**src/rtl/branch_resolve.sv**
```systemverilog
// branch_resolve: execute-stage branch/jump resolution with mispredict flush and fetch redirect.
// Latency: res_*, flush and redir_* are registered and appear 1 cycle after acceptance.
// Backpressure: in_ready drops while a redirect waits for redir_ready; BR_PERF_CNT_EN adds perf counters.
module branch_resolve #(
    parameter int WIDTH = 64,
    parameter int CNT_W = 32
) (
    input  logic             clk,
    input  logic             rst_n,
    input  logic             in_valid,
    output logic             in_ready,
    input  logic [1:0]       in_kind,
    input  logic [WIDTH-1:0] in_pc,
    input  logic [WIDTH-1:0] in_imm,
    input  logic [WIDTH-1:0] in_rs1,
    input  logic             branch_taken,
    input  logic             pred_taken,
    input  logic [WIDTH-1:0] pred_target,
    output logic             res_valid,
    output logic             res_taken,
    output logic [WIDTH-1:0] res_link,
    output logic             res_mispredict,
    output logic             res_misalign,
    output logic             res_illegal,
    output logic             flush,
    output logic             redir_valid,
    input  logic             redir_ready,
    output logic [WIDTH-1:0] redir_pc
`ifdef BR_PERF_CNT_EN
    ,
    output logic [CNT_W-1:0] cnt_branches,
    output logic [CNT_W-1:0] cnt_mispredicts
`endif
);

    localparam logic [1:0] KIND_BR   = 2'b00;
    localparam logic [1:0] KIND_JALR = 2'b10;
    localparam logic [1:0] KIND_RSVD = 2'b11;
    localparam logic [WIDTH-1:0] LSB_CLR = {{(WIDTH-1){1'b1}}, 1'b0};

    typedef enum logic {
        IDLE,
        REDIRECT
    } state_t;

    state_t           state_q;
    state_t           state_n;

    logic             accept;
    logic             is_illegal;
    logic             actual_taken;
    logic [WIDTH-1:0] link_pc;
    logic [WIDTH-1:0] target;
    logic [WIDTH-1:0] next_pc;
    logic             misalign;
    logic             raw_mispredict;
    logic             mispredict;

    // A new operation can only enter while no redirect is outstanding.
    assign accept = in_valid && (state_q == IDLE);

    // Resolve direction, target and mispredict for the operation on the inputs.
    always_comb begin
        is_illegal     = (in_kind == KIND_RSVD);
        link_pc        = in_pc + WIDTH'(4);
        if (in_kind == KIND_JALR) begin
            target = (in_rs1 + in_imm) & LSB_CLR;
        end else begin
            target = in_pc + in_imm;
        end
        // Reserved kinds are reported as not taken so nothing downstream acts on them.
        if (is_illegal) begin
            actual_taken = 1'b0;
        end else if (in_kind == KIND_BR) begin
            actual_taken = branch_taken;
        end else begin
            actual_taken = 1'b1;
        end
        next_pc        = actual_taken ? target : link_pc;
        misalign       = actual_taken && (target[1:0] != 2'b00);
        raw_mispredict = (actual_taken != pred_taken) ||
                         (actual_taken && (target != pred_target));
        // Misaligned targets are recovered by the trap path, not by a redirect.
        mispredict     = raw_mispredict && !misalign && !is_illegal;
    end

    // FSM state register; reset discards any pending redirect.
    always_ff @(posedge clk or negedge rst_n) begin
        if (!rst_n) begin
            state_q <= IDLE;
        end else begin
            state_q <= state_n;
        end
    end

    // FSM next state and handshake outputs.
    always_comb begin
        state_n     = state_q;
        in_ready    = 1'b0;
        redir_valid = 1'b0;
        case (state_q)
            IDLE: begin
                in_ready = 1'b1;
                if (accept && mispredict) begin
                    state_n = REDIRECT;
                end
            end
            REDIRECT: begin
                redir_valid = 1'b1;
                if (redir_ready) begin
                    state_n = IDLE;
                end
            end
            default: begin
                state_n = IDLE;
            end
        endcase
    end

    // Result registers: pulse valid/flush per acceptance, hold res_* between acceptances.
    always_ff @(posedge clk or negedge rst_n) begin
        if (!rst_n) begin
            res_valid      <= 1'b0;
            res_taken      <= 1'b0;
            res_link       <= '0;
            res_mispredict <= 1'b0;
            res_misalign   <= 1'b0;
            res_illegal    <= 1'b0;
            flush          <= 1'b0;
            redir_pc       <= '0;
        end else begin
            res_valid <= accept;
            flush     <= accept && mispredict;
            if (accept) begin
                res_taken      <= actual_taken;
                res_link       <= link_pc;
                res_mispredict <= mispredict;
                res_misalign   <= misalign;
                res_illegal    <= is_illegal;
            end
            // redir_pc only moves when a new redirect is launched, so it is stable while waiting.
            if (accept && mispredict) begin
                redir_pc <= next_pc;
            end
        end
    end

`ifdef BR_PERF_CNT_EN
    // Saturating performance counters for resolved branches and issued redirects.
    always_ff @(posedge clk or negedge rst_n) begin
        if (!rst_n) begin
            cnt_branches    <= '0;
            cnt_mispredicts <= '0;
        end else begin
            if (accept && !is_illegal && (cnt_branches != {CNT_W{1'b1}})) begin
                cnt_branches <= cnt_branches + CNT_W'(1);
            end
            if (accept && mispredict && (cnt_mispredicts != {CNT_W{1'b1}})) begin
                cnt_mispredicts <= cnt_mispredicts + CNT_W'(1);
            end
        end
    end
`endif

endmodule

```
**config.mk**
```make
export PLATFORM = ihp-sg13g2
export DESIGN_NAME = branch_resolve
export DESIGN_NICKNAME = d
export VERILOG_FILES = /design/src/rtl/branch_resolve.sv
export SDC_FILE = /design/constraint.sdc
export NUM_CORES = 1
export LEC_CHECK = 0
export ABC_AREA = 1
export BUFFER_PORTS_ARGS = -buffer_cell sg13g2_buf_4
export CORE_MARGIN = 24
export CORE_UTILIZATION = 50
export DETAILED_ROUTE_END_ITERATION = 12
export GPL_ROUTABILITY_DRIVEN = 0
export PLACE_DENSITY = 0.78
export SYNTH_ARGS = -nofsm -noshare
export SYNTH_HDL_FRONTEND = slang
export SYNTH_SLANG_ARGS = --single-unit
```
**constraint.sdc**
```tcl
create_clock -name clk -period 3.2 [get_ports clk]
set_clock_uncertainty 0.15 [all_clocks]
set_input_delay 0 -clock clk [delete_from_list [all_inputs] [get_ports clk]]
set_output_delay 0 -clock clk [all_outputs]
set_load 0.05 [all_outputs]
```
==> results.py, run 1 <==
metrics = {
    "yosys": {
        "yosysSeqAreaShare": 0.226,
        "synthesis.area_um2": 29300,
        "yosysTopAreaCellShare": 0.226,
        "ys_ff_latch": 135,
        "ys_warn_count": 1,
        "yosysMostFrequentCell": "nand2_1",
        "syn_area_per_cell_um2": 10.6,
        "syn_inst": 2753,
        "netlist.top_cell.by_area": "dfrbpq_1",
        "synth.area.top_cells": "dfrbpq_1 23%, nand2_1 14%, nand3_1 10%, nor2_1 9.8%, a21oi_1 6.7%",
        "ys_types": 34,
        "ys_top_cells_by_count": "568 x nand2_1, 397 x nor2_1, 337 x nand3_1",
        "synthFlopType": "dfrbpq_1",
        "syn_nets": 3017,
    },
    "hold_path": {
        "min_path_cells": 3,
        "min_from": "redir_ready",
        "whs_endpoint": "state_q$_DFF_PN0_",
        "holdCritPathClass": "in -> reg",
    },
    "grt": {
        "antenna_found_initial": 0,
        "grt_overflow": 0,
        "grt_pass1_vias": 20200,
        "grt_max_degree": 17,
        "grtUsageTotal": 0.141,
        "grt_pass1_wl_mm": 140,
    },
    "floorplanning": {
        "core_um2": 57600,
        "nWellTaps": 0,
        "die_h_um": 290,
        "die_area_um2": 84100,
        "pin_count": 400,
        "rows": 63,
        "initial_utilization": 0.509,
        "die_w_um": 290,
    },
    "clocking": {
        "clk_latency_ns": 0.36,
        "htreeDepth": 5,
        "clock_tree.root_cell": "buf_8",
        "cts.sinks": 135,
        "numCtsBuffers": 49,
        "clockBufferDepth": 3,
        "clk_pin_slew_ns": 0.02,
        "tritoncts": "built",
    },
    "setup_path": {
        "worstPathMaxFanout": 7,
        "r2r_slack_ns": 1.19,
        "crit_type": "in -> reg",
        "cp_slowest_cell": "o21ai_1",
        "crit_required_ns": 3.29,
        "reg2regPathDepth": 8,
        "arrival_ns": 3.74,
        "start_kind": "input port",
        "worstSetupEndpointType": "register",
        "path_common_cell": "nand2_2",
        "slowest_delay_ns": 0.15,
        "reg2reg_to": "res_link[27]$_DFFE_PN0P_",
        "rr_startpoint": "state_q$_DFF_PN0_",
    },
    "layout": {
        "regArea_um2": 6610,
        "final_layout_size_suffix_gt1_frac": 0.218,
        "stdcell_area_um2": 42200,
        "multiInputGateArea_um2": 20300,
        "insertedDiodeCount": 0,
        "final_util": 0.733,
        "fillerInstances": 2764,
        "syn_to_final_growth_pct": 44.1,
        "nets": 3985,
    },
    "timing": {
        "finalSetupViolations": 69,
        "fin_crit_sh": 1.14,
        "timing.final.crit_period_ns": 3.65,
        "worstMarginPinSlew_ns": 0.333,
        "fin_tns_setup_ns": -27.76,
        "fin_hold_ws_ns": 0.0252,
        "fmax_ghz": 0.274,
        "finalHoldViolCount": 0,
        "fanout_violations": 1,
        "worst_slack_ns": -0.448,
        "slew_headroom": 0.867,
        "rsz0062_at_grt": "yes",
        "slew_viol_final": 0,
    },
    "place": {
        "port_buffers": 399,
        "placed_cell_area_um2": 37200,
        "hpwl_mm": 77.4,
    },
    "detailed_routing": {
        "vias": 21700,
        "drt_iter0_markers": 1680,
        "wirelength_mm": 95.5,
        "wire_per_inst_um": 25.6,
        "viasPerCell": 5.84,
        "ant_nets": 0,
        "drc_errors": 0,
        "firstDrtPassIters": 7,
    },
    "pwr": {
        "p_per_area_nw_per_um2": 218,
        "ir_drop_v": 0.00511,
        "power_mw": 9.19,
        "p_leak_nw": 1310,
    },
    "run_status": {
        "outcome": "finished with violations",
        "violations": "fanout limit, setup timing",
    },
    "run": {
        "drv_cap": 0,
    },
}
-- layer usage --
| layer | track usage | vias up | wire length, µm |
|---|---|---|---|
| Metal1 | - | 10800 | - |
| Metal2 | 0.355 | 9797 | 47500 |
| Metal3 | 0.207 | 1136 | 38700 |
| Metal4 | 0.0164 | 16 | 9090 |
| Metal5 | 0.000447 | - | 195 |
-- area by class of cell --
class	instances	share of cell area
repair buffers	1024	0.284
inverters	330	0.0428
clock inverters	7	0.000903
flip-flops and latches	135	0.157
multi-input cells	2181	0.480
clock buffers	49	0.0356
-- logic make-up after synthesis --
kind of cell,share of synthesized area
flip-flops,0.226
multiplexers,0.0421
AO/OA/AOI/OAI,0.0986
AND/OR/NAND/NOR,0.483
buffers and inverters,0.0987
XOR/XNOR,0.0515
-- cell usage in the layout (no fill, tap or decap), types with 77 or more instances in the layout --
cell type / Yosys / layout
buf_1: 86 / 477
nand2_1: 568 / 474
buf_4: 6 / 403
nor2_1: 397 / 379
nand3_1: 337 / 337
inv_1: 329 / 333
nand2_2: 179 / 273
a21oi_1: 216 / 215
dfrbpq_1: 135 / 135
dlygate4sd3_1: 0 / 103
nor2b_1: 82 / 80
xnor2_1: 79 / 79
o21ai_1: 77 / 77
-- worst max-delay path by stage --
stage	startpoint	end	slack, ns	cells past startpoint
finish	in_imm[0]	redir_pc[21]$_DFFE_PN0P_	-0.45	50
CTS	in_pc[0]	redir_pc[54]$_DFFE_PN0P_	-0.23	49
detailed placement	in_pc[0]	redir_pc[62]$_DFFE_PN0P_	-0.76	48
global route	in_imm[0]	redir_pc[49]$_DFFE_PN0P_	-0.69	50
floorplan	in_pc[0]	redir_pc[26]$_DFFE_PN0P_	0.03	49
global placement	in_pc[0]	redir_pc[43]$_DFFE_PN0P_	-0.64	48
-- worst max-delay path: cells and delay by family --
kind | cells | cell delay [ns]
buf+inv | 4 | 0.34
simple gates | 45 | 3.22
compound gates | 1 | 0.15
-- report_power, final --
part	total, mW	switching (mW)	internal [mW]
clock network	2.11	0.621	1.49
logic	3.82	2.27	1.55
registers	3.26	0.321	2.94
-- state kept, by name, indices dropped and copies added (netlist names) --
signal / flops
res_mispredict: 1
redir_pc: 64
res_taken: 1
res_misalign: 1
res_link: 64
res_valid: 1
state_q: 1
flush: 1
res_illegal: 1
-- metrics by stage --
step	instances	worst slack, ns
after floorplan	2753	0.0312
after global placement	3457	-0.642
after detailed placement	3457	-0.758
after CTS	3675	-0.229
after global routing	3726	-0.689
final	3726	-0.448
-- what timing repair did --
item | in CTS | in global routing
pin swaps | 32 | 59
setup buffers | 55 | 58
hold endpoints to repair | 164 | 1
hold buffers | 107 | 1
gates resized for setup | 78 | 92
endpoints found under the setup margin | 67 | 78
Note: power is estimated with default switching activity, not from simulation.
==> run 2: changes to the inputs <==
CORE_UTILIZATION = 53   (was 50)
PLACE_DENSITY = 0.82   (was 0.78)
SETUP_SLACK_MARGIN = 0.1   (was default)
==> run 2 against run 1 <==
The run still ends with fanout limit, setup timing unresolved. Final cell count grew 1.9%. Core utilization up 6.4 points. Cell area rose by 2.2%. Flip-flop and latch count unchanged. Non-clock buffer count up 70. Clock-buffer cell count did not move. Sequential power is essentially flat. Wire length rose by 13%.
==> results.py, run 2 (synthesis results as in run 1) <==
metrics = {
    "pwr": {
        "clockPowerShare": 0.231,
        "p_per_area_nw_per_um2": 220,
        "internal_power_mw": 6.05,
        "p_leak_nw": 1100,
        "ir_drop_v": 0.0146,
        "power_switching_mw": 3.44,
        "seq_power_share": 0.345,
        "swShare": 0.363,
        "combPwrFrac": 0.424,
    },
    "setup_path": {
        "start_kind": "input port",
        "worstPathMaxFanout": 3,
        "r2r_slack_ns": 0.91,
        "worstSetupEndpointType": "register",
        "arrival_ns": 4.09,
        "cp_slowest_cell": "o21ai_1",
        "crit_required_ns": 3.30,
        "rr_startpoint": "state_q$_DFF_PN0_",
        "crit_type": "in -> reg",
        "path_common_cell": "buf_1",
        "reg2regPathDepth": 9,
        "slowest_delay_ns": 0.16,
        "reg2reg_to": "redir_pc[19]$_DFFE_PN0P_",
    },
    "clocking": {
        "clk_pin_slew_ns": 0.03,
        "tritoncts": "built",
        "clockBufferDepth": 3,
        "cts.sinks": 135,
        "clk_latency_ns": 0.37,
        "clock_tree.root_cell": "buf_8",
        "htreeDepth": 5,
        "numCtsBuffers": 49,
    },
    "hold_path": {
        "min_from": "in_pc[5]",
        "whs_endpoint": "redir_pc[5]$_DFFE_PN0P_",
        "min_path_cells": 6,
        "holdCritPathClass": "in -> reg",
    },
    "detailed_routing": {
        "drt_iter0_markers": 2364,
        "ant_nets": 0,
        "wire_per_inst_um": 28.5,
        "wirelength_mm": 108,
        "vias": 23700,
        "firstDrtPassIters": 5,
        "viasPerCell": 6.24,
        "drc_errors": 0,
    },
    "layout": {
        "multiInputGateArea_um2": 20200,
        "final_util": 0.797,
        "stdcell_area_um2": 43100,
        "layout_commonest_cell": "buf_1",
        "final_layout_size_suffix_gt1_frac": 0.220,
        "fillerInstances": 2234,
        "regArea_um2": 6610,
        "final_cell_mix": "519 x buf_1, 474 x nand2_1, 394 x buf_4",
        "syn_to_final_growth_pct": 47.3,
        "top_regs": "redir_pc (64), res_link (64)",
        "insertedDiodeCount": 0,
        "nets": 4055,
    },
    "run": {
        "drv_cap": 0,
    },
    "timing": {
        "fanout_violations": 1,
        "rsz0062_at_grt": "yes",
        "slew_headroom": 0.835,
        "worst_slack_ns": -0.790,
        "fmax_ghz": 0.251,
        "finalSetupViolations": 68,
        "fin_crit_sh": 1.25,
        "worstMarginPinSlew_ns": 0.413,
        "slew_viol_final": 0,
        "finalHoldViolCount": 0,
        "timing.final.crit_period_ns": 3.99,
    },
    "floorplanning": {
        "nWellTaps": 0,
        "die_w_um": 283,
        "rows": 61,
        "core_um2": 54100,
        "pin_count": 400,
        "initial_utilization": 0.541,
        "die_h_um": 283,
        "die_area_um2": 80200,
    },
    "grt": {
        "grt_max_degree": 17,
        "grt_pass1_wl_mm": 147,
        "grt_pass1_vias": 21000,
        "grtUsageTotal": 0.156,
        "antenna_found_initial": 0,
        "grt_overflow": 0,
    },
    "run_status": {
        "violations": "fanout limit, setup timing",
        "outcome": "finished with violations",
    },
    "place": {
        "hpwl_mm": 76.7,
        "placed_cell_area_um2": 37200,
        "port_buffers": 399,
    },
}
==> run 2: cell types whose count changed in the layout (fill, tap and decap cells not counted), sizes merged <==
cell and delta:
buf +66, dlygate4sd2 -3, dlygate4sd3 +7
==> run 2: worst max-delay path, delay by kind of cell <==
family / cells / cell delay, ns
simple gates: 20 / 1.53
buf+inv: 31 / 2.20
compound gates: 2 / 0.31
==> run 2: worst max-delay path by stage <==
stage	startpoint	endpoint	slack, ns
floorplan	in_pc[0]	redir_pc[26]$_DFFE_PN0P_	0.04
global placement	in_pc[0]	redir_pc[0]$_DFFE_PN0P_	-0.70
detailed placement	in_imm[1]	redir_pc[23]$_DFFE_PN0P_	-0.82
CTS	in_imm[1]	redir_pc[2]$_DFFE_PN0P_	-0.25
global route	in_pc[0]	redir_pc[23]$_DFFE_PN0P_	-0.93
finish	in_pc[1]	redir_pc[20]$_DFFE_PN0P_	-0.79
==> run 2: per-layer routing <==
layer | track usage | wire length (µm) | vias up | part of all wire
Metal1 | - | - | 11000 | -
Metal4 | 0.0235 | 16100 | 75 | 0.15
Metal2 | 0.399 | 50300 | 10700 | 0.46
Metal3 | 0.222 | 41400 | 1964 | 0.38
Metal5 | 0 | 370 | - | 0.0034
==> run 2: power groups by stage <==
stage	logic, mW	clock network, mW	registers, mW
global route	4.24	2.26	3.30
CTS	3.75	2.14	3.24
detailed placement	3.50	0	3.23
global placement	3.42	0	3.22
floorplan	1.29	0	3.92
finish	4.02	2.19	3.28
==> run 2: through the flow <==
| step | instances | TNS, ns | hold WS [ns] | worst slack [ns] | total power, mW |
|---|---|---|---|---|---|
| 6_report | 3796 | -45.05 | 0.0201 | -0.790 | 9.49 |
| 5_1_grt | 3796 | -58.34 | 0.0294 | -0.930 | 9.80 |
| 4_1_cts | 3713 | -13.73 | 0.000567 | -0.252 | 9.12 |
| 3_5_place_dp | 3453 | -52.24 | -0.00106 | -0.825 | 6.73 |
| 3_3_place_gp | 3453 | -44.60 | -0.00288 | -0.701 | 6.64 |
| 2_1_floorplan | 2753 | 0 | -0.0762 | 0.0420 | 5.22 |
==> run 2: repair_timing <==
item	CTS	global route
endpoints found under the hold margin	142	0
setup buffers	92	84
endpoints found under the setup margin	67	82
hold buffers	112	0
pin swaps	39	58
resized for setup	95	120
==> run 2: final cells by class <==
| class | instances | share of cell area |
|---|---|---|
| clock buffer | 49 | 0.0349 |
| clock inverter | 7 | 0.000883 |
| inverter | 330 | 0.0424 |
| multi-input combinational | 2181 | 0.469 |
| sequential | 135 | 0.153 |
| timing repair buffer | 1094 | 0.300 |
==> run 3: changes to the inputs <==
ABC_AREA = default   (was 1)
CORE_UTILIZATION = 54   (was 53)
HOLD_SLACK_MARGIN = 0.06   (was default)
==> run 3 against run 2 <==
The flow still finishes with violations (fanout limit, setup timing). Wire length increased by 35%. Via count is 26% higher. Register-to-register slack better by 0.19 ns. Clock-buffer cell count is the same. Core utilization down 1.6 points. Critical path type unchanged. Sequential power grew 4%. Critical path depth stayed put. Maximum frequency is 0.44% lower. Critical endpoint is now redir_pc[8]$_DFFE_PN0P_. Area after synthesis grew 21%.
==> results.py, run 3 <==
metrics = {
    "run_status": {
        "outcome": "finished with violations",
        "violations": "fanout limit, setup timing",
    },
    "timing": {
        "fmax_ghz": 0.249,
        "fanout_violations": 1,
        "slew_headroom": 0.817,
        "fin_crit_sh": 1.25,
        "finalHoldViolCount": 0,
        "rsz0062_at_grt": "yes",
        "worst_slack_ns": -0.808,
        "timing.final.crit_period_ns": 4.01,
        "worstMarginPinSlew_ns": 0.460,
        "slew_viol_final": 0,
        "fin_hold_ws_ns": 0.0812,
        "finalSetupViolations": 79,
    },
    "setup_path": {
        "rr_startpoint": "state_q$_DFF_PN0_",
        "crit_required_ns": 3.31,
        "reg2regPathDepth": 8,
        "critPathLaunch": "in_pc[5]",
        "worstPathMaxFanout": 4,
        "start_kind": "input port",
        "slowest_delay_ns": 0.19,
        "arrival_ns": 4.12,
        "cp_slowest_cell": "xor2_1",
        "worstSetupEndpointType": "register",
        "path_common_cell": "buf_1",
        "crit_type": "in -> reg",
    },
    "floorplanning": {
        "die_w_um": 304,
        "core_um2": 64900,
        "pin_count": 400,
        "rows": 67,
        "nWellTaps": 0,
        "initial_utilization": 0.547,
        "die_h_um": 304,
        "die_area_um2": 92700,
    },
    "detailed_routing": {
        "viasPerCell": 6.93,
        "wire_per_inst_um": 34.1,
        "metal4_wirelength_mm": 26.3,
        "dr_wl_metal3_mm": 59.2,
        "drc_errors": 0,
        "wirelength_mm": 146,
        "firstDrtPassIters": 6,
        "drt_iter0_markers": 3718,
        "ant_nets": 0,
        "top_layer_used": "Metal5",
        "wl_metal2_mm": 59.5,
        "vias": 29700,
    },
    "layout": {
        "syn_to_final_growth_pct": 42.9,
        "multiInputGateArea_um2": 25300,
        "final_layout_size_suffix_gt1_frac": 0.160,
        "nets": 4547,
        "layout_commonest_cell": "buf_1",
        "insertedDiodeCount": 0,
        "regArea_um2": 6610,
        "top_regs": "redir_pc (64), res_link (64)",
        "final_cell_mix": "964 x buf_1, 404 x buf_4, 334 x nand2_1",
        "fillerInstances": 2532,
    },
    "grt": {
        "antenna_found_initial": 0,
        "grt_pass1_wl_mm": 203,
        "grtUsageTotal": 0.190,
        "grt_pass1_vias": 26500,
        "grt_max_degree": 17,
        "grt_overflow": 0,
    },
    "yosys": {
        "netlist.top_cell.by_area": "dfrbpq_1",
        "ys_types": 37,
        "yosysSeqAreaShare": 0.186,
        "ys_top_cells_by_count": "339 x nand2_1, 319 x o21ai_1, 261 x xnor2_1",
        "syn_nets": 3255,
        "synthFlopType": "dfrbpq_1",
        "synthXorXnorAreaFrac": 0.175,
        "yosysMostFrequentCell": "nand2_1",
        "ys_ff_latch": 135,
        "ys_warn_count": 1,
        "syn_area_per_cell_um2": 11.9,
        "synth_compound_area_frac": 0.193,
        "yosys.area_share.simple": 0.287,
        "synth_comb_area_leader": "simple AND/OR/NAND/NOR gates",
        "synth.area.top_cells": "dfrbpq_1 19%, xnor2_1 11%, o21ai_1 8.2%, nand2_1 6.9%, xor2_1 6.8%",
        "syn_inst": 2991,
        "muxShareOfSynthArea": 0.0486,
        "synthesis.area_um2": 35500,
        "yosysTopAreaCellShare": 0.186,
    },
    "clocking": {
        "numCtsBuffers": 49,
        "tritoncts": "built",
        "htreeDepth": 5,
        "clockBufferDepth": 3,
        "clock_tree.root_cell": "buf_8",
        "cts.sinks": 135,
        "clk_pin_slew_ns": 0.03,
        "clk_latency_ns": 0.38,
    },
    "pwr": {
        "p_per_area_nw_per_um2": 213,
        "p_leak_nw": 1390,
        "ir_drop_v": 0.00481,
    },
    "run": {
        "drv_cap": 0,
    },
    "hold_path": {
        "holdCritPathClass": "in -> reg",
        "min_path_cells": 4,
        "min_from": "redir_ready",
    },
    "place": {
        "hpwl_mm": 106,
        "dp_slack_ns": -0.791,
        "port_buffers": 399,
    },
}
run 3: cell types whose count changed in the layout (fill, tap and decap cells not counted), moves of 55 or more:
cell / change
buf_1: +445
nand2_2: -265
nand3_1: -253
o21ai_1: +242
inv_1: -222
xnor2_1: +182
nor2_1: -154
xor2_1: +142
nand2_1: -140
buf_2: +98
and2_1: +62
nand4_1: +58
or2_1: +55
run 3: worst paths after layout:
check,slack (ns),endpoint
min reg2reg,0.14,res_link[52]$_DFFE_PN0P_
max in group asynchronous,1.53,redir_pc[1]$_DFFE_PN0P_
max reg2reg,1.10,redir_pc[8]$_DFFE_PN0P_
max,-0.81,redir_pc[8]$_DFFE_PN0P_
min,0.08,state_q$_DFF_PN0_
min in group asynchronous,0.09,redir_pc[41]$_DFFE_PN0P_
run 3: per-stage QoR:
stage / instances / util / instance area, µm² / setup TNS [ns] / power (mW)
3_3_place_gp: 3968 / 0.699 / 45400 / -49.53 / 7.77
4_1_cts: 4258 / 0.771 / 50000 / -8.96 / 10.3
3_5_place_dp: 3968 / 0.699 / 45400 / -52.69 / 7.90
2_1_floorplan: 2991 / - / 35900 / -1.77 / 5.98
6_report: 4288 / 0.781 / 50700 / -44.61 / 10.8
5_1_grt: 4288 / 0.781 / 50700 / -58.93 / 11.1
run 3: final cells by class:
cell class / count / share of cell area
inverters: 101 / 0.0109
flip-flops and latches: 135 / 0.130
clock buffers: 49 / 0.0297
repair buffers: 1625 / 0.330
multi-input cells: 2371 / 0.498
clock inverters: 7 / 0.000751
run 3: report_power, final:
| part | switching, mW | internal [mW] |
|---|---|---|
| Sequential | 0.374 | 3.04 |
| Combinational | 3.04 | 2.06 |
| Clock | 0.779 | 1.49 |
| Total | 4.20 | 6.59 |
run 3: worst max-delay path: cells and delay by family:
kind,cells,cell delay (ns)
buf+inv,48,3.38
simple gates,2,0.27
xor+xnor,1,0.19
mux,1,0.14
compound gates,1,0.11
run 3: repair_timing:
item,in CTS,in global routing
setup endpoints to repair,72,86
hold buffers,94,0
gates resized for setup,57,85
pin swaps,63,37
setup buffers,140,30
hold endpoints to repair,142,0
run 3: cells by family (layout without fill, tap and decap cells):
kind of cell / after synthesis / in the layout
mux: 95 / 95
flops: 135 / 135
compound gates: 689 / 689
simple gates: 1159 / 1159
xor+xnor: 428 / 428
buf+inv: 485 / 1782
run 3: layer usage:
metal / vias to the layer above / track usage
Metal1: 12800 / -
Metal2: 13600 / 0.452
Metal3: 3147 / 0.278
Metal4: 139 / 0.0516
Metal5: - / 0.00166
